This run uses the IHP SG13G2 PDK with a modified .lib file. The gates' delay, capacitance and power values were changed, so the results differ from those of the original IHP SG13G2. The other PDK files (.lef, .gds, wire RC) are unchanged.

File: src/rtl/uart_pkg.sv
`default_nettype none
// ============================================================================
// Module   : uart_pkg
// Brief    : Shared encodings, tx state enumeration and frame-length helper.
// Revision : 1.0 - initial release
// ============================================================================
package uart_pkg;

  localparam int PARITY_NONE = 0;
  localparam int PARITY_ODD  = 1;
  localparam int PARITY_EVEN = 2;

  typedef enum logic [2:0] {
    ST_IDLE   = 3'd0,
    ST_START  = 3'd1,
    ST_DATA   = 3'd2,
    ST_PARITY = 3'd3,
    ST_STOP   = 3'd4
  } tx_state_e;

  // Clock cycles a complete frame occupies the line (start + data + parity + stop).
  function automatic int frame_len(input int cpb, input int db, input int par, input int sb);
    return cpb * (1 + db + ((par != PARITY_NONE) ? 1 : 0) + sb);
  endfunction

endpackage
`default_nettype wire

File: src/rtl/uart_tx_cfg_if.sv
`default_nettype none
// ============================================================================
// Module   : uart_tx_cfg_if
// Brief    : Valid/ready word handshake between a producer and the transmitter.
// Revision : 1.0 - initial release
// ============================================================================
interface uart_tx_cfg_if #(
  parameter int DATA_BITS = 8
);
  logic [DATA_BITS-1:0] s_data;
  logic                 s_valid;
  logic                 s_ready;

  modport master (output s_data, output s_valid, input  s_ready);
  modport slave  (input  s_data, input  s_valid, output s_ready);
endinterface
`default_nettype wire

File: src/rtl/uart_baud_tick.sv
`default_nettype none
// ============================================================================
// Module   : uart_baud_tick
// Brief    : Bit-period counter; pulses bit_end on the last cycle of each bit.
// Revision : 1.0 - initial release
// ============================================================================
module uart_baud_tick #(
  parameter int CLKS_PER_BIT = 16
) (
  input  wire logic clk,
  input  wire logic rst_n,
  input  wire logic en,
  output logic      bit_end
);
  localparam int                c_cw   = (CLKS_PER_BIT > 2) ? $clog2(CLKS_PER_BIT) : 1;
  localparam logic [c_cw-1:0]   c_last = c_cw'(CLKS_PER_BIT - 1);

  logic [c_cw-1:0] r_cnt;

  // Held at zero while disabled so every frame starts on a full bit period.
  always_ff @(posedge clk or negedge rst_n) begin
    if (!rst_n) begin
      r_cnt <= '0;
    end else if (!en || (r_cnt == c_last)) begin
      r_cnt <= '0;
    end else begin
      r_cnt <= r_cnt + c_cw'(1);
    end
  end

  assign bit_end = en && (r_cnt == c_last);

endmodule
`default_nettype wire

File: src/rtl/uart_tx_cfg.sv
`default_nettype none
// ============================================================================
// Module   : uart_tx_cfg
// Brief    : Parametrised UART transmitter (5..9 data bits, none/odd/even
//            parity, 1 or 2 stop bits) with a valid/ready word input.
// Revision : 1.0 - initial release
// ============================================================================
module uart_tx_cfg
  import uart_pkg::*;
#(
  parameter int DATA_BITS    = 8,
  parameter int CLKS_PER_BIT = 16,
  parameter int PARITY       = PARITY_NONE,
  parameter int STOP_BITS    = 1
) (
  input  wire logic    clk,
  input  wire logic    rst_n,
  uart_tx_cfg_if.slave s_if,
  output logic         tx,
  output logic         busy,
  output logic         done
);
  localparam logic [3:0] c_last_data = 4'(DATA_BITS - 1);
  localparam logic [3:0] c_last_stop = 4'(STOP_BITS - 1);

  if ((DATA_BITS < 5) || (DATA_BITS > 9) || (CLKS_PER_BIT < 2) ||
      (PARITY < PARITY_NONE) || (PARITY > PARITY_EVEN) ||
      ((STOP_BITS != 1) && (STOP_BITS != 2))) begin : g_bad_params
    $error("uart_tx_cfg: unsupported parameter combination");
  end

  tx_state_e            r_state;
  tx_state_e            w_state_next;
  logic [DATA_BITS-1:0] r_shift;
  logic [DATA_BITS-1:0] w_shift_next;
  logic [3:0]           r_bit_cnt;
  logic                 r_par;
  logic                 r_tx;
  logic                 r_ready;
  logic                 r_busy;
  logic                 r_done;
  logic                 w_tx_next;
  logic                 w_ready_next;
  logic                 w_busy_next;
  logic                 w_done_next;
  logic                 w_accept;
  logic                 w_bit_end;
  logic                 w_baud_en;

  assign w_accept  = s_if.s_valid && r_ready;
  assign w_baud_en = (r_state != ST_IDLE);

  uart_baud_tick #(
    .CLKS_PER_BIT (CLKS_PER_BIT)
  ) u_baud (
    .clk     (clk),
    .rst_n   (rst_n),
    .en      (w_baud_en),
    .bit_end (w_bit_end)
  );

  always_ff @(posedge clk or negedge rst_n) begin
    if (!rst_n) begin
      r_state <= ST_IDLE;
    end else begin
      r_state <= w_state_next;
    end
  end

  always_comb begin
    w_state_next = r_state;
    case (r_state)
      ST_IDLE:   if (w_accept)  w_state_next = ST_START;
      ST_START:  if (w_bit_end) w_state_next = ST_DATA;
      ST_DATA:   if (w_bit_end && (r_bit_cnt == c_last_data))
                   w_state_next = (PARITY != PARITY_NONE) ? ST_PARITY : ST_STOP;
      ST_PARITY: if (w_bit_end) w_state_next = ST_STOP;
      ST_STOP:   if (w_bit_end && (r_bit_cnt == c_last_stop)) w_state_next = ST_IDLE;
      default:   w_state_next = ST_IDLE;
    endcase
  end

  // Line level is decided from the state being entered so tx lands on the bit boundary.
  always_comb begin
    w_shift_next = r_shift;
    if ((r_state == ST_IDLE) && w_accept) begin
      w_shift_next = s_if.s_data;
    end else if ((r_state == ST_DATA) && w_bit_end) begin
      w_shift_next = r_shift >> 1;
    end

    w_tx_next = 1'b1;
    case (w_state_next)
      ST_START:  w_tx_next = 1'b0;
      ST_DATA:   w_tx_next = w_shift_next[0];
      ST_PARITY: w_tx_next = r_par;
      default:   w_tx_next = 1'b1;
    endcase

    w_ready_next = (w_state_next == ST_IDLE);
    w_busy_next  = (w_state_next != ST_IDLE);
    w_done_next  = (r_state == ST_STOP) && (w_state_next == ST_IDLE);
  end

  always_ff @(posedge clk or negedge rst_n) begin
    if (!rst_n) begin
      r_shift   <= '0;
      r_bit_cnt <= '0;
      r_par     <= 1'b0;
      r_tx      <= 1'b1;
      r_ready   <= 1'b1;
      r_busy    <= 1'b0;
      r_done    <= 1'b0;
    end else begin
      r_shift <= w_shift_next;
      r_tx    <= w_tx_next;
      r_ready <= w_ready_next;
      r_busy  <= w_busy_next;
      r_done  <= w_done_next;
      if (w_accept) begin
        r_par <= (^s_if.s_data) ^ (PARITY == PARITY_ODD);
      end
      // One counter serves both data bits and stop bits; it restarts on every state change.
      if (w_bit_end) begin
        r_bit_cnt <= (w_state_next != r_state) ? 4'd0 : (r_bit_cnt + 4'd1);
      end
    end
  end

  assign s_if.s_ready = r_ready;
  assign tx           = r_tx;
  assign busy         = r_busy;
  assign done         = r_done;

`ifndef SYNTHESIS
  int r_frame_cycles;

  always_ff @(posedge clk or negedge rst_n) begin
    if (!rst_n) begin
      r_frame_cycles <= 0;
    end else if (r_busy) begin
      r_frame_cycles <= r_frame_cycles + 1;
    end else begin
      r_frame_cycles <= 0;
    end
  end

  always_ff @(posedge clk) begin
    if (rst_n && r_done) begin
      assert (r_frame_cycles == frame_len(CLKS_PER_BIT, DATA_BITS, PARITY, STOP_BITS));
    end
  end
`endif

endmodule
`default_nettype wire

File: src/flat_wrapper.sv
// flat-port wrapper written by rule: the top's interface ports become plain ports
module uart_tx_cfg_flat import uart_pkg::*;
#(
  parameter int DATA_BITS    = 8,
  parameter int CLKS_PER_BIT = 16,
  parameter int PARITY       = PARITY_NONE,
  parameter int STOP_BITS    = 1
)
  (clk, rst_n, tx, busy, done, s_if_s_data, s_if_s_valid, s_if_s_ready);
  uart_tx_cfg_if #(.DATA_BITS(DATA_BITS)) s_if_i ();
  input  wire logic clk;
  input  wire logic rst_n;
  output logic tx;
  output logic busy;
  output logic done;
  input wire logic [$bits(s_if_i.s_data)-1:0] s_if_s_data;
  input wire logic [$bits(s_if_i.s_valid)-1:0] s_if_s_valid;
  output wire logic [$bits(s_if_i.s_ready)-1:0] s_if_s_ready;
  assign s_if_i.s_data = s_if_s_data;
  assign s_if_i.s_valid = s_if_s_valid;
  assign s_if_s_ready = s_if_i.s_ready;
  uart_tx_cfg #(.DATA_BITS(DATA_BITS), .CLKS_PER_BIT(CLKS_PER_BIT), .PARITY(PARITY), .STOP_BITS(STOP_BITS)) u_core (.clk(clk), .rst_n(rst_n), .s_if(s_if_i), .tx(tx), .busy(busy), .done(done));
endmodule
File: config.mk
export PLATFORM = ihp-sg13g2
export DESIGN_NAME = uart_tx_cfg_flat
export DESIGN_NICKNAME = d
export VERILOG_FILES = /design/src/rtl/uart_pkg.sv /design/src/rtl/uart_tx_cfg_if.sv /design/src/rtl/uart_baud_tick.sv /design/src/rtl/uart_tx_cfg.sv /design/src/flat_wrapper.sv
export SDC_FILE = /design/constraint.sdc
export NUM_CORES = 1
export LEC_CHECK = 0
export BUFFER_PORTS_ARGS = -buffer_cell sg13g2_buf_4
export CAP_MARGIN = 20
export CORE_UTILIZATION = 26
export CTS_BUF_LIST = sg13g2_buf_4
export DETAILED_ROUTE_END_ITERATION = 6
export LIB_FILES = /design/modified/sg13g2_stdcell_typ_1p20V_25C.lib
export SYNTH_ARGS = -nofsm -noshare
export SYNTH_HDL_FRONTEND = slang
export SYNTH_SLANG_ARGS = --single-unit
File: constraint.sdc
create_clock -name clk -period 0.81 [get_ports clk]
set_input_delay 0.162 -clock clk [delete_from_list [all_inputs] [get_ports clk]]
set_output_delay 0.162 -clock clk [all_outputs]
set_load 0.05 [all_outputs]
File: ihp-sg13g2_excerpts/config.mk
# Some lines of ihp-sg13g2/config.mk
# A value set with ?= is a default, which the design's own settings replace.
export DONT_USE_CELLS += \
sg13g2_lgcp_1 \
sg13g2_sighold \
sg13g2_slgcp_1 \
sg13g2_dfrbp_2
export IO_PLACER_V ?= Metal2
export IO_PLACER_H ?= Metal3
export MIN_ROUTING_LAYER    ?= Metal2
export MAX_ROUTING_LAYER    ?= Metal5
File: ihp-sg13g2_excerpts/tech.lef
# Some lines of ihp-sg13g2/lef/sg13g2_tech.lef
LAYER Metal2
  TYPE ROUTING ;
  DIRECTION VERTICAL ;
  PITCH 0.48 ;
  WIDTH 0.20 ;
END Metal2
LAYER Metal3
  TYPE ROUTING ;
  DIRECTION HORIZONTAL ;
  PITCH 0.42 ;
  WIDTH 0.20 ;
END Metal3
LAYER Metal4
  TYPE ROUTING ;
  DIRECTION VERTICAL ;
  PITCH 0.48 ;
  WIDTH 0.20 ;
END Metal4
LAYER Metal5
  TYPE ROUTING ;
  DIRECTION HORIZONTAL ;
  PITCH 0.42 ;
  WIDTH 0.20 ;
END Metal5
# Some lines of ihp-sg13g2/lef/sg13g2_stdcell.lef
SITE CoreSite
  CLASS CORE ;
  SIZE 0.48 BY 3.78 ;
END CoreSite
File: ihp-sg13g2_excerpts/setRC.tcl
# Some lines of ihp-sg13g2/setRC.tcl
# Resistance in kohm and capacitance in pF, per um of wire. Final timing uses extracted values instead.
set_layer_rc -layer Metal2 -resistance 2.53519E-03 -capacitance 1.69121E-04
set_layer_rc -layer Metal3 -resistance 1.54329E-03 -capacitance 1.82832E-04
set_layer_rc -layer Metal4 -resistance 6.31424E-04 -capacitance 1.66454E-04
set_layer_rc -layer Metal5 -resistance 6.84051E-04 -capacitance 8.57431E-05
set_wire_rc -signal -resistance 2.07259E-03 -capacitance 1.73072E-04
set_wire_rc -clock -resistance 2.48603E-03 -capacitance 1.44812E-04
File: ihp-sg13g2_excerpts/modified/cells.lib
/* modified .lib: these are not the original PDK's values */
/* An excerpt, not the whole library; the values are the modified ones that the flow read. Cells:
   for some kinds of gate, the type with the most instances after synthesis (run 1). Some cells of
   the worst setup path after layout (run 1) are included. Delay tables are given for some arcs of
   that path, cut to the rows and columns near its slews and loads. Where several tables fit an
   arc's edges, the slowest sets its delay; tables that set no delay on this path are left out. The
   other tables are samples, cut to their first index points. Other cells, attributes and tables are
   omitted. */
/* /design/modified/sg13g2_stdcell_typ_1p20V_25C.lib (modified) */
library (sg13g2_stdcell_typ_1p20V_25C) {
  delay_model : table_lookup;
  capacitive_load_unit (1,pf);
  leakage_power_unit : "1pW";
  time_unit : "1ns";
  voltage_unit : "1V";
  input_threshold_pct_fall : 50;
  input_threshold_pct_rise : 50;
  nom_voltage : 1.2;
  output_threshold_pct_fall : 50;
  output_threshold_pct_rise : 50;
  slew_lower_threshold_pct_fall : 20;
  slew_lower_threshold_pct_rise : 20;
  slew_upper_threshold_pct_fall : 80;
  slew_upper_threshold_pct_rise : 80;
  power_lut_template (POWER_7x7ds1) {
    variable_1 : input_transition_time;
    variable_2 : total_output_net_capacitance;
  }
  lu_table_template (TIMING_DELAY_7x7ds1) {
    variable_1 : input_net_transition;
    variable_2 : total_output_net_capacitance;
  }
  power_lut_template (passive_POWER_7x1ds1) {
    variable_1 : input_transition_time;
  }
  cell (sg13g2_a22oi_1) {
    area : 10.8486;
    cell_leakage_power : 177.747;
    pin (Y) {
      direction : "output";
      function : "!((A1*A2)+(B1*B2))";
      max_capacitance : 0.3;
      timing () {
        related_pin : "A1";
        timing_sense : negative_unate;
        timing_type : combinational;
        when : "(A2 * B1)";
        cell_rise (TIMING_DELAY_7x7ds1) {
          index_1 ("0.0186, 0.0966");
          index_2 ("0.001, 0.0234");
          values ( \
            "0.045964, 0.157717", \
            "0.0697238, 0.186028" \
          );
        }
      }
    }
    pin (A1) {
      direction : "input";
      capacitance : 0.00328983;
    }
    pin (A2) {
      direction : "input";
      capacitance : 0.00328143;
    }
    pin (B1) {
      direction : "input";
      capacitance : 0.00322014;
    }
    pin (B2) {
      direction : "input";
      capacitance : 0.00319631;
    }
  }
  cell (sg13g2_and2_1) {
    area : 9.072;
    cell_leakage_power : 130.73;
    pin (X) {
      direction : "output";
      function : "(A*B)";
      max_capacitance : 0.3;
      timing () {
        related_pin : "A";
        timing_sense : positive_unate;
        timing_type : combinational;
        cell_rise (TIMING_DELAY_7x7ds1) {
          index_1 ("0.0186, 0.0966");
          index_2 ("0.001, 0.0234");
          values ( \
            "0.0603307, 0.122925", \
            "0.0896234, 0.153103" \
          );
        }
      }
    }
    pin (A) {
      direction : "input";
      capacitance : 0.00205947;
    }
    pin (B) {
      direction : "input";
      capacitance : 0.00205426;
    }
  }
  cell (sg13g2_buf_8) {
    area : 23.5872;
    cell_leakage_power : 727.325;
    pin (X) {
      direction : "output";
      function : "A";
      max_capacitance : 2.4;
      timing () {
        related_pin : "A";
        timing_sense : positive_unate;
        timing_type : combinational;
        cell_rise (TIMING_DELAY_7x7ds1) {
          index_1 ("0.0186, 0.0966, 0.174");
          index_2 ("0.001, 0.1872, 0.312");
          values ( \
            "0.0413441, 0.0952461, 0.127708", \
            "0.0693221, 0.124094, 0.156446", \
            "0.0875242, 0.143749, 0.176031" \
          );
        }
      }
    }
    pin (A) {
      direction : "input";
      capacitance : 0.0060817;
    }
  }
  cell (sg13g2_dfrbpq_1) {
    area : 48.9888;
    cell_leakage_power : 474.78;
    pin (Q) {
      direction : "output";
      function : "IQ";
      max_capacitance : 0.3;
      timing () {
        related_pin : "CLK";
        timing_sense : non_unate;
        timing_type : rising_edge;
        cell_rise (TIMING_DELAY_7x7ds1) {
          index_1 ("0.0186, 0.0966");
          index_2 ("0.001, 0.0234");
          values ( \
            "0.101603, 0.144011", \
            "0.126024, 0.168806" \
          );
        }
      }
    }
    pin (CLK) {
      direction : "input";
      capacitance : 0.00224344;
      internal_power () {
        rise_power (passive_POWER_7x1ds1) {
          index_1 ("0.0186, 0.0966");
          values ( \
            "0.00817463, 0.00788877" \
          );
        }
      }
    }
    pin (D) {
      direction : "input";
      capacitance : 0.00114989;
    }
    pin (RESET_B) {
      direction : "input";
      capacitance : 0.00412019;
    }
    ff (IQ,IQN) {
      clear : "RESET_B'";
      clocked_on : "CLK";
      next_state : "D";
    }
  }
  cell (sg13g2_inv_1) {
    area : 5.4432;
    cell_leakage_power : 99.5451;
    pin (Y) {
      direction : "output";
      function : "!(A)";
      max_capacitance : 0.3;
      timing () {
        related_pin : "A";
        timing_sense : negative_unate;
        timing_type : combinational;
        cell_rise (TIMING_DELAY_7x7ds1) {
          index_1 ("0.0186, 0.0966, 0.174");
          index_2 ("0.001, 0.0234");
          values ( \
            "0.0113106, 0.0466933", \
            "0.0219084, 0.0700585", \
            "0.0272026, 0.0885665" \
          );
        }
      }
    }
    pin (A) {
      direction : "input";
      capacitance : 0.00206456;
    }
  }
  cell (sg13g2_mux2_1) {
    area : 18.144;
    cell_leakage_power : 468.044;
    pin (X) {
      direction : "output";
      function : "(!S*A0)+(S*A1)";
      max_capacitance : 0.3;
      timing () {
        related_pin : "S";
        timing_sense : negative_unate;
        timing_type : combinational;
        when : "(A0 * !A1)";
        cell_fall (TIMING_DELAY_7x7ds1) {
          index_1 ("0.0966, 0.174");
          index_2 ("0.001, 0.0234, 0.039");
          values ( \
            "0.120394, 0.166598, 0.191972", \
            "0.135286, 0.181407, 0.206886" \
          );
        }
      }
    }
    pin (A0) {
      direction : "input";
      capacitance : 0.00261372;
    }
    pin (A1) {
      direction : "input";
      capacitance : 0.00271153;
    }
    pin (S) {
      direction : "input";
      capacitance : 0.00474729;
    }
  }
  cell (sg13g2_nand2_1) {
    area : 7.2576;
    cell_leakage_power : 153.554;
    pin (Y) {
      direction : "output";
      function : "!(A*B)";
      max_capacitance : 0.3;
      internal_power () {
        related_pin : "B";
        rise_power (POWER_7x7ds1) {
          index_1 ("0.0186, 0.0966");
          index_2 ("0.001, 0.0234");
          values ( \
            "0.00117007, 0.00125857", \
            "0.00107857, 0.00117692" \
          );
        }
      }
    }
    pin (A) {
      direction : "input";
      capacitance : 0.00236646;
    }
    pin (B) {
      direction : "input";
      capacitance : 0.00244206;
    }
  }
  cell (sg13g2_nand3b_1) {
    area : 12.7008;
    pin (Y) {
      direction : "output";
      function : "!(!A_N*B*C)";
      max_capacitance : 0.3;
      timing () {
        related_pin : "A_N";
        timing_sense : positive_unate;
        timing_type : combinational;
        cell_fall (TIMING_DELAY_7x7ds1) {
          index_1 ("0.0186, 0.0966, 0.174");
          index_2 ("0.001, 0.0234");
          values ( \
            "0.04112, 0.115591", \
            "0.0581629, 0.132644", \
            "0.0686513, 0.143172" \
          );
        }
      }
    }
    pin (A_N) {
      direction : "input";
      capacitance : 0.0018225;
    }
    pin (B) {
      direction : "input";
      capacitance : 0.00243793;
    }
    pin (C) {
      direction : "input";
      capacitance : 0.00245167;
    }
  }
  cell (sg13g2_nor2_1) {
    area : 7.2576;
    cell_leakage_power : 155.896;
    pin (Y) {
      direction : "output";
      function : "!(A+B)";
      max_capacitance : 0.3;
    }
    pin (A) {
      direction : "input";
      capacitance : 0.00294946;
    }
    pin (B) {
      direction : "input";
      capacitance : 0.00283149;
    }
  }
  cell (sg13g2_nor4_2) {
    area : 21.7728;
    pin (Y) {
      direction : "output";
      function : "!(A+B+C+D)";
      max_capacitance : 0.6;
      timing () {
        related_pin : "D";
        timing_sense : negative_unate;
        timing_type : combinational;
        cell_rise (TIMING_DELAY_7x7ds1) {
          index_1 ("0.0966, 0.174, 0.3294");
          index_2 ("0.001, 0.0468");
          values ( \
            "0.067499, 0.285114", \
            "0.0814398, 0.306412", \
            "0.100939, 0.351304" \
          );
        }
      }
    }
    pin (A) {
      direction : "input";
      capacitance : 0.00558611;
    }
    pin (B) {
      direction : "input";
      capacitance : 0.00554565;
    }
    pin (C) {
      direction : "input";
      capacitance : 0.0055019;
    }
    pin (D) {
      direction : "input";
      capacitance : 0.00536795;
    }
  }
  cell (sg13g2_o21ai_1) {
    area : 9.072;
    cell_leakage_power : 164.632;
    pin (Y) {
      direction : "output";
      function : "!((A1+A2)*B1)";
      max_capacitance : 0.3;
      timing () {
        related_pin : "A1";
        timing_sense : negative_unate;
        timing_type : combinational;
        cell_rise (TIMING_DELAY_7x7ds1) {
          index_1 ("0.0186, 0.0966");
          index_2 ("0.001, 0.0234");
          values ( \
            "0.0334207, 0.111813", \
            "0.0476741, 0.128016" \
          );
        }
      }
    }
    pin (A1) {
      direction : "input";
      capacitance : 0.0028321;
    }
    pin (A2) {
      direction : "input";
      capacitance : 0.0028061;
    }
    pin (B1) {
      direction : "input";
      capacitance : 0.00269609;
    }
  }
  cell (sg13g2_or4_1) {
    area : 14.5152;
    cell_leakage_power : 189.887;
    pin (X) {
      direction : "output";
      function : "(A+B+C+D)";
      max_capacitance : 0.3;
      timing () {
        related_pin : "A";
        timing_sense : positive_unate;
        timing_type : combinational;
        cell_rise (TIMING_DELAY_7x7ds1) {
          index_1 ("0.0186, 0.0966, 0.174");
          index_2 ("0.001, 0.0234");
          values ( \
            "0.036477, 0.0740831", \
            "0.0597402, 0.0972637", \
            "0.0758155, 0.114006" \
          );
        }
      }
    }
    pin (A) {
      direction : "input";
      capacitance : 0.00261373;
    }
    pin (B) {
      direction : "input";
      capacitance : 0.00252212;
    }
    pin (C) {
      direction : "input";
      capacitance : 0.00248903;
    }
    pin (D) {
      direction : "input";
      capacitance : 0.00240611;
    }
  }
  cell (sg13g2_xnor2_1) {
    area : 14.5152;
    cell_leakage_power : 220.087;
    pin (Y) {
      direction : "output";
      function : "!(A^B)";
      max_capacitance : 0.3;
      timing () {
        related_pin : "A";
        timing_sense : non_unate;
        timing_type : combinational;
        cell_rise (TIMING_DELAY_7x7ds1) {
          index_1 ("0.0186, 0.0966");
          index_2 ("0.001, 0.0234, 0.039");
          values ( \
            "0.0342695, 0.117441, 0.174099", \
            "0.0516208, 0.137707, 0.194594" \
          );
        }
      }
      internal_power () {
        related_pin : "B";
        rise_power (POWER_7x7ds1) {
          index_1 ("0.0186, 0.0966, 0.174");
          index_2 ("0.001, 0.0234");
          values ( \
            "0.00413642, 0.00411923", \
            "0.00396108, 0.00404306", \
            "0.00396399, 0.00405031" \
          );
        }
      }
    }
    pin (A) {
      direction : "input";
      capacitance : 0.00393525;
    }
    pin (B) {
      direction : "input";
      capacitance : 0.00356182;
    }
  }
}
Results with the modified .lib:
# [After elaboration in Yosys (flattened, before gate mapping)]
# Cells that the tools add are included.
[totals] register_bits=24 out_inout_bits=4
[op_classes] n_addsub=2 n_eq_ne=10 muxes=11 n_reduce_logical=16
[op_table] op="$mux 8" count=2
[op_table] op="$mux 3" count=5
[op_table] op="$pmux 3 s5" count=1
[op_table] op="$eq 3x2->1 const B" count=4
[op_table] op="$add 4x1->4 const B" count=2
[op_table] op="$mux 4" count=2
[op_table] op="$reduce_xor 8->1" count=1
[op_table] op="$logic_and 1x1->1" count=7
[op_table] op="$eq 3x1->1 const B" count=2
[op_table] op="$logic_not 3->1" count=2
[op_table] op="$reduce_bool 3->1" count=2
[op_table] op="$eq 4x3->1 const B" count=1
[op_table] op="$eq 4x4->1 const B" count=1
[op_table] op="$logic_not 4->1" count=1
[op_table] op="$eq 3x3->1 const B" count=1
[op_table] op="$ne 3x3->1" count=1
[op_table] op="$pmux 1 s3" count=1
[op_table] op="$reduce_bool 2->1" count=1
[op_table] op="$logic_not 1->1" count=1
[op_table] op="$logic_or 1x1->1" count=1

# [Logic depth before layout (Yosys ltp)]
# Gate-level depths: netlist (run 1).
[logic_depth] depth_word=7 ltp_mapped=6 depth_no_buf=5

# [Hierarchy]
# Synthesis (run 1) repeated with hierarchy kept, for this count alone.
[unflattened] cells_unflattened=134 hier_area_um2=2333.1
[modules_own_cells] mod="uart_tx_cfg" instances=1 cells_per_inst=119 area_each_um2=2026.5
[modules_own_cells] mod="uart_baud_tick" instances=1 cells_per_inst=15 area_each_um2=306.6

# [Least setup slack after synthesis (run 1)]
# Ideal clock, no wire load.
[synth_path] kind="flip-flop to flip-flop" startpoint="reg u_core.u_baud.r_cnt[0]" endpoint="reg u_core.r_tx (netlist: u_core.tx)" setup_ns=0.080 t_arrival_ns=0.682 t_required_ns=0.730 slack_ns=0.048 stages_incl_launch_ff=7 n_path_buf=1 path_cell_list="dfrbpq_1 > nand4_1 > buf_4 > nor4_2 > mux2_1 > nand3b_1 > a22oi_1"
[synth_between] elab_chain_len=7
[synth_rtl] element="start, declared" line="uart_baud_tick.sv:18" source="logic [c_cw-1:0] r_cnt;"
[synth_rtl] element="start signal, assigned" line="uart_baud_tick.sv:27" source="r_cnt <= r_cnt + c_cw'(1);"
[synth_rtl] element="$eq 4x4->1 *" line="uart_baud_tick.sv:31" source="assign bit_end = en && (r_cnt == c_last);"
[synth_rtl] element="$logic_and 1x1->1 *" line="uart_baud_tick.sv:31"
[synth_rtl] element="$logic_and 1x1->1 (on tied branches)" line="uart_tx_cfg.sv:78, uart_tx_cfg.sv:75"
[synth_rtl] element="$mux 3 (on tied branches)" line="uart_tx_cfg.sv:78, uart_tx_cfg.sv:75"
[synth_rtl] element="$pmux 3 s5" line="uart_tx_cfg.sv:72" source="case (r_state)"
[synth_rtl] element="$eq 3x2->1 / $eq 3x1->1 (equally long branches)" line="uart_tx_cfg.sv:93" source="case (w_state_next)"
[synth_rtl] element="$pmux 1 s3 *" line="uart_tx_cfg.sv:93"
[synth_rtl] element="end signal, assigned" line="uart_tx_cfg.sv:116" source="r_tx <= w_tx_next;"
[synth_rtl] element="end, declared" line="uart_tx_cfg.sv:38" source="logic r_tx;"
# Mark *: on every way between the ends. The rest lies on a longest branch, timed or not. The select of a mux whose other input is x is not followed.
# A chain may end at the register's enable or synchronous reset.

# [Worst setup path after layout (run 1)]
# Ends and elaborated chain as after synthesis.

# [Cells and area after synthesis (run 1), for the excerpt's cell types]
[synth_cell_usage] lib_cell="dfrbpq_1" count=24 area_um2=1175.7
[synth_cell_usage] lib_cell="nand2_1" count=21 area_um2=152.4
[synth_cell_usage] lib_cell="nor2_1" count=10 area_um2=72.6
[synth_cell_usage] lib_cell="xnor2_1" count=8 area_um2=116.1
[synth_cell_usage] lib_cell="a22oi_1" count=8 area_um2=86.8
[synth_cell_usage] lib_cell="o21ai_1" count=8 area_um2=72.6
[synth_cell_usage] lib_cell="inv_1" count=8 area_um2=43.5
[synth_cell_usage] lib_cell="mux2_1" count=3 area_um2=54.4
[synth_cell_usage] lib_cell="buf_8" count=2 area_um2=47.2
[synth_cell_usage] lib_cell="and2_1" count=2 area_um2=18.1
[synth_cell_usage] lib_cell="nor4_2" count=1 area_um2=21.8
[synth_cell_usage] lib_cell="or4_1" count=1 area_um2=14.5
[synth_cell_usage] lib_cell="nand3b_1" count=1 area_um2=12.7
[synth_cell_usage] lib_cell="other types (14)" count=30 area_um2=323.0
[synth_cell_usage] lib_cell="total" count=127 area_um2=2211.5

# [Slew, load and delay along the final worst setup path (run 1)]
# Extracted parasitics: loads include the wires, and delays are computed at the effective capacitance, not at the whole load.
[layout_path_start] kind="flip-flop to flip-flop" launch_clock_arrival_ns=0.1288
[layout_arcs] lib_cell="dfrbpq_1" pins="CLK -> Q" edges="rise -> rise" input_wire_delay_ns=0.0000 input_transition_ns=0.0279 output_load_pF=0.0202 arc_delay_ns=0.1409
[layout_arcs] lib_cell="nand4_1" pins="D -> Y" edges="rise -> fall" input_wire_delay_ns=0.0001 input_transition_ns=0.0582 output_load_pF=0.0192 arc_delay_ns=0.1305
[layout_arcs] lib_cell="nor4_2" pins="D -> Y" edges="fall -> rise" input_wire_delay_ns=0.0002 input_transition_ns=0.1275 output_load_pF=0.0103 arc_delay_ns=0.1178
[layout_arcs] lib_cell="mux2_1" pins="S -> X" edges="rise -> fall" input_wire_delay_ns=0.0001 input_transition_ns=0.1196 output_load_pF=0.0085 arc_delay_ns=0.1402
[layout_arcs] lib_cell="nand3b_1" pins="A_N -> Y" edges="fall -> fall" input_wire_delay_ns=0.0000 input_transition_ns=0.0343 output_load_pF=0.0046 arc_delay_ns=0.0565
[layout_arcs] lib_cell="a22oi_1" pins="A1 -> Y" edges="fall -> rise" input_wire_delay_ns=0.0000 input_transition_ns=0.0350 output_load_pF=0.0066 arc_delay_ns=0.0789
[layout_path_end] t_arrival_ns=0.7940 t_required_ns=0.8534 slack_ns=0.0593

Results with the modified .lib:
==> results of run 1 <==
-- placed cells by master (no fill, tap or decap), drive strengths merged, types with 4 or more instances in the layout --
cell type and instances:
nand4 5, nor3 4, nand3 5, o21ai 8
a22oi 8, dfrbpq 24, a21oi 4, buf 30
inv 8, nor2 10, nand2 21, xnor2 8
-- metal layers --
metal   GRT usage, %  up-vias  part of all wire (%)
Metal1             -      513                     -
Metal2          7.84      439                    56
Metal3          4.63        9                    43
Metal4             0        0                   1.3
Metal5             0        -                     0
-- synth_stat cells (all sizes together) (4+ instances only) --
library cell  instances
a21oi                 4
a22oi                 8
buf                   4
dfrbpq               24
inv                   8
nand2                21
nand3                 5
nand4                 5
nor2                 10
nor3                  4
o21ai                 8
xnor2                 8
-- area by class of cell --
class	instances	share of cell area [%]
repair buffers	25	11.4
inverters	8	1.74
clock buffers	5	2.90
flip-flops and latches	24	47.1
multi-input cells	91	36.9
-- cell families after synthesis --
kind of cell,count (synthesis)
flip-flops,24
buffers and inverters,12
AND/OR/NAND/NOR,56
multiplexers,3
AO/OA/AOI/OAI,22
XOR/XNOR,10
-- power by group through the flow --
stage,clock [mW],sequential [mW],combinational (mW)
finish,0.314,1.82,0.698
CTS,0.335,1.82,0.707
detailed placement,0,1.84,0.703
floorplan,0,1.80,0.510
global route,0.371,1.87,0.800
global placement,0,1.83,0.694
-- tightest hold or removal path, stage by stage --
cell and delay (ns):
buf_4 0.04, nand2_1 0.02, o21ai_1 0.02
-- worst max path at each step --
stage / to / startpoint / cells after the start
2_1_floorplan: u_core.tx$_DFF_PN1_ / u_core.u_baud.r_cnt[0]$_DFF_PN0_ / 6
6_report: u_core.tx$_DFF_PN1_ / u_core.u_baud.r_cnt[0]$_DFF_PN0_ / 5
4_1_cts: u_core.tx$_DFF_PN1_ / u_core.u_baud.r_cnt[0]$_DFF_PN0_ / 5
5_1_grt: u_core.r_shift[5]$_DFFE_PN0P_ / u_core.u_baud.r_cnt[0]$_DFF_PN0_ / 6
3_5_place_dp: u_core.tx$_DFF_PN1_ / u_core.u_baud.r_cnt[0]$_DFF_PN0_ / 5
3_3_place_gp: u_core.r_shift[5]$_DFFE_PN0P_ / s_if_s_valid / 7
-- stage by stage --
stage / utilization [%] / instance area, µm² / instances
floorplan: - / 2210 / 127
global placement: 29.2 / 2430 / 148
detailed placement: 29.2 / 2430 / 148
CTS: 30.0 / 2500 / 153
global route: 30.0 / 2500 / 153
finish: 30.0 / 2500 / 153
-- state kept, by name (all words and copies together), names as in the netlist, 3 cells and up --
signal               cells
u_core.r_shift           8
u_core.r_bit_cnt         4
u_core.r_state           3
u_core.u_baud.r_cnt      4
==> results.cfg, run 1 <==
[global_route]
overflow = 0
grt.total_usage_pct = 3.02
grt_start_max_net_pins = 9
grt_pass1_vias = 993
antenna_found_initial = 0
grt_pass1_wl_um = 5540

[critical_path]
ff2ff_path_depth = 5
crit_type = flop to flop
cp-end-kind = flop
worst-r2r-setup-slack_ns = 0.06
r2r-end = u_core.tx$_DFF_PN1_
critical_path.top_delay_family = simple AND/OR/NAND/NOR gates
rr_startpoint = u_core.u_baud.r_cnt[0]$_DFF_PN0_
path_buf_inv = 0
cpPeakStageDelay_ns = 0.14
path_cells = nand4_1 -> nor4_2 -> mux2_1 -> nand3b_1 -> a22oi_1
arrival_ns = 0.79
crit_required_ns = 0.85
cpMaxStageDelayCell = dfrbpq_1
worstSetupStartpointType = flop
crit_fanout = 6

[final_layout]
multi_input_area_um2 = 922
layout-drive-gt1-share_pct = 14.4
syn2layout_area_growth_pct = 13.0
regArea_um2 = 1180
antenna_cells = 0
fill_cells = 568
nets = 166

[clock_network]
cts-root-buf = buf_4
cts_setup_buffers = 0
cts_num_sinks = 24
numCtsBuffers = 5
h-tree-depth = 2
insertion_delay_ns = 0.13
cts_max_path_buffers = 2
path_clk_slew_ns = 0.03
cts_resized = 0
cts_tree = done
hold_buffers = 0

[synthesis]
synth_area_leaders = dfrbpq_1 (53%), nand2_1 (6.9%), xnor2_1 (5.3%)
synth_comb_area_leader = simple AND/OR/NAND/NOR gates
synthSimpleGateAreaFrac_pct = 22.6
synthCells = 127
yosysSeqAreaShare_pct = 53.2
ys_warn_count = 1
syn_area_per_cell_um2 = 17.4
mappedNetlistArea_um2 = 2210
synth_top_area_share_pct = 53.2
synth_xor_area_share_pct = 6.56
synth_nets = 138
synthMuxAreaShare_pct = 2.46
ys_seq_elements = 24
synth-compound-area-share_pct = 10.1
yosys.area.top_type = dfrbpq_1
synth_top_flop_cell = dfrbpq_1
synth_cell_types = 27

[routing]
wl_per_cell_um = 21.7
wl_metal4_um = 44
first_pass_iters = 4
drcViolationCount = 0
ant_nets = 0
metal3_length_um = 1410
metal2Wirelength_um = 1860
wl_um = 3310
via_per_inst = 6.28
vias = 961
drtIter0Drc = 44

[pwr]
power.total_mw = 2.83
power_density_nw_per_um2 = 1130
p_leak_nw = 371
sw_frac_of_total_pct = 29.5
switching_power_mw = 0.836
seqPwrFrac_pct = 64.3
internal_power_mw = 2.00
p_comb_share_pct = 24.6
clockPowerShare_pct = 11.1
max-vdd-ir-drop_uv = 3780

[sta]
fmax_mhz = 1330
slew-limit-headroom_pct = 93.7
fin_crit_ns = 0.751
hold_viol_final = 0
worst_pin_slew_ns = 0.158
skew_ns = 0.00223
fin_hold_ws_ns = 0.129
grt_setup_unrepaired = no
min_period_over_period_pct = 92.7
drv_slew = 0
worst_slack_ns = 0.0593
fin_setup_tns_ns = 0
setup_viol = 0
drv_fanout = 0

[floorplanning]
die_w_um = 127
rows = 24
ioPinCount = 15
die-area_um2 = 16200
fp.coreArea_um2 = 8320
start_util_pct = 26.6
tapCellCount = 0
chipHeight_um = 127

[placement]
dp_hpwl_um = 2640
gp_congestion = 0.447
place_ws_ns = 0.0823
port_buffers = 14

[worst_hold_path]
hp-class = primary input to flop
holdPathEnd = u_core.r_shift[7]$_DFFE_PN0P_
min-delay-start = s_if_s_data[7]
min_path_cells = 3

[run_status]
outcome = finished, final reports clean

[flow_run]
maxCapViolations = 0
(Power assumes the default switching activity.)
==> inputs of run 2 (changes only) <==
--- a/config.mk
+++ b/config.mk
@@ -7,6 +7,7 @@
 export LEC_CHECK = 0
 export BUFFER_PORTS_ARGS = -buffer_cell sg13g2_buf_4
 export CAP_MARGIN = 20
+export CORE_ASPECT_RATIO = 0.6
 export CORE_UTILIZATION = 26
 export CTS_BUF_LIST = sg13g2_buf_4
 export DETAILED_ROUTE_END_ITERATION = 6
Results with the modified .lib:
==> run 2 against run 1 <==
  * Register-to-register slack lost 0.04 ns
  * Power grew 1.9%
  * Fmax shrank 4.6%
  * Worst setup slack worse by 0.036 ns
  * Combinational power is 3.9% higher
  * Sequential power hardly changed
  * Clock power increased by 5%
==> results.cfg, run 2 (synthesis results as in run 1) <==
[global_route]
grt_pass1_vias = 1042
grt.total_usage_pct = 3.42
overflow = 0
grt_pass1_wl_um = 6270
antenna_found_initial = 0
grt_start_max_net_pins = 9

[floorplanning]
tapCellCount = 0
die-area_um2 = 16400
die_w_um = 154
fp.coreArea_um2 = 8070
rows = 18
ioPinCount = 15
start_util_pct = 27.4
chipHeight_um = 106

[final_layout]
instances_no_fill = 161
finish.utilization_pct = 31.8
syn2layout_area_growth_pct = 15.8
antenna_cells = 0
regMostFlops = u_core.r_shift
final_cell_mix = dfrbpq_1 (24), nand2_1 (21), buf_4 (19)
layout-drive-gt1-share_pct = 15.5
fin_area_um2 = 2560
nets = 174
largestRegisters = u_core.r_shift (8), u_core.r_bit_cnt (4), u_core.u_baud.r_cnt (4)
largest_reg_flops = 8
final_common_cell = dfrbpq_1

[routing]
wl_metal4_um = 50
ant_nets = 0
drtIter0Drc = 72
wl_per_cell_um = 23.6
vias = 985
via_per_inst = 6.12
metal2Wirelength_um = 1650
wl_um = 3810
drcViolationCount = 0
first_pass_iters = 4
metal3_length_um = 2110

[pwr]
power_density_nw_per_um2 = 1130
p_leak_nw = 356
max-vdd-ir-drop_uv = 11200
power.total_mw = 2.89

[sta]
fmax_mhz = 1270
setup_viol = 0
worst_slack_ns = 0.0235
fin_hold_ws_ns = 0.133
skew_ns = 0.00150
slew-limit-headroom_pct = 93.5
hold_viol_final = 0
drv_fanout = 0
worst_pin_slew_ns = 0.163
fin_setup_tns_ns = 0
drv_slew = 0
min_period_over_period_pct = 97.1
fin_crit_ns = 0.787

[clock_network]
cts_num_sinks = 24
cts_tree = done
numCtsBuffers = 5
path_clk_slew_ns = 0.03
cts_max_path_buffers = 2
cts-root-buf = buf_4
hold_buffers = 0
insertion_delay_ns = 0.13
h-tree-depth = 2

[placement]
dpl_cell_area_um2 = 2420
gp_congestion = 0.480
place_ws_ns = 0.00437
port_buffers = 14
dpl.cell_count = 147
dp_hpwl_um = 2890

[critical_path]
ff2ff_path_depth = 8
rr_startpoint = u_core.u_baud.r_cnt[0]$_DFF_PN0_
r2r-end = u_core.r_bit_cnt[3]$_DFFE_PN0P_
worstSetupStartpointType = flop
cp-end-kind = flop
crit_fanout = 6
crit_type = flop to flop
crit_required_ns = 0.87
worst-r2r-setup-slack_ns = 0.02
arrival_ns = 0.84

[worst_hold_path]
hp-class = primary input to flop
min-delay-start = s_if_s_data[7]
min_path_cells = 3
holdPathEnd = u_core.r_shift[7]$_DFFE_PN0P_

[run_status]
outcome = finished, final reports clean

[flow_run]
maxCapViolations = 0
## run 2: cell types whose count changed in the layout (fill, tap and decap cells not counted), sizes merged
cell / change
buf: +8
## run 2: report_power, final
| group | switching [mW] | internal (mW) |
|---|---|---|
| Clock | 0.213 | 0.116 |
| Combinational | 0.468 | 0.257 |
| Sequential | 0.201 | 1.63 |
## run 2: critical path, stage by stage, from the launching register on
cell,delay (ns)
dfrbpq_1,0.15
nand4_1,0.11
buf_2,0.09
buf_1,0.05
o21ai_1,0.06
a221oi_1,0.08
buf_2,0.08
a22oi_1,0.07
nand2_1,0.04
## run 2: how the worst max path moves through the flow
stage / from / endpoint / slack [ns]
final: u_core.u_baud.r_cnt[0]$_DFF_PN0_ / u_core.r_bit_cnt[3]$_DFFE_PN0P_ / 0.02
after global placement: u_core.u_baud.r_cnt[0]$_DFF_PN0_ / u_core.tx$_DFF_PN1_ / 0.02
after CTS: u_core.u_baud.r_cnt[0]$_DFF_PN0_ / u_core.tx$_DFF_PN1_ / 0.008
after detailed placement: u_core.u_baud.r_cnt[0]$_DFF_PN0_ / u_core.tx$_DFF_PN1_ / 0.004
after floorplan: u_core.u_baud.r_cnt[0]$_DFF_PN0_ / u_core.tx$_DFF_PN1_ / 0.05
after global routing: u_core.u_baud.r_cnt[0]$_DFF_PN0_ / u_core.r_bit_cnt[3]$_DFFE_PN0P_ / -0.05
## run 2: layout make-up
| class | count | area (µm²) |
|---|---|---|
| timing repair buffer | 33 | 348 |
| sequential | 24 | 1180 |
| multi-input combinational | 91 | 922 |
| inverter | 8 | 43.5 |
| clock buffer | 5 | 72.6 |
| fill | 529 | 5500 |
## run 2: per-layer routing
layer	up-vias	part of all wire, %	global-route usage, %
Metal1	529	-	-
Metal2	443	43	6.99
Metal3	13	55	6.70
Metal4	0	1.3	0
Metal5	-	0	0
## run 2: what timing repair did
item / 4_1_cts / 5_1_grt
setup buffers: 0 / 9
pin swaps: 1 / 2
endpoints found under the setup margin: 1 / 12
resized for setup: 0 / 1
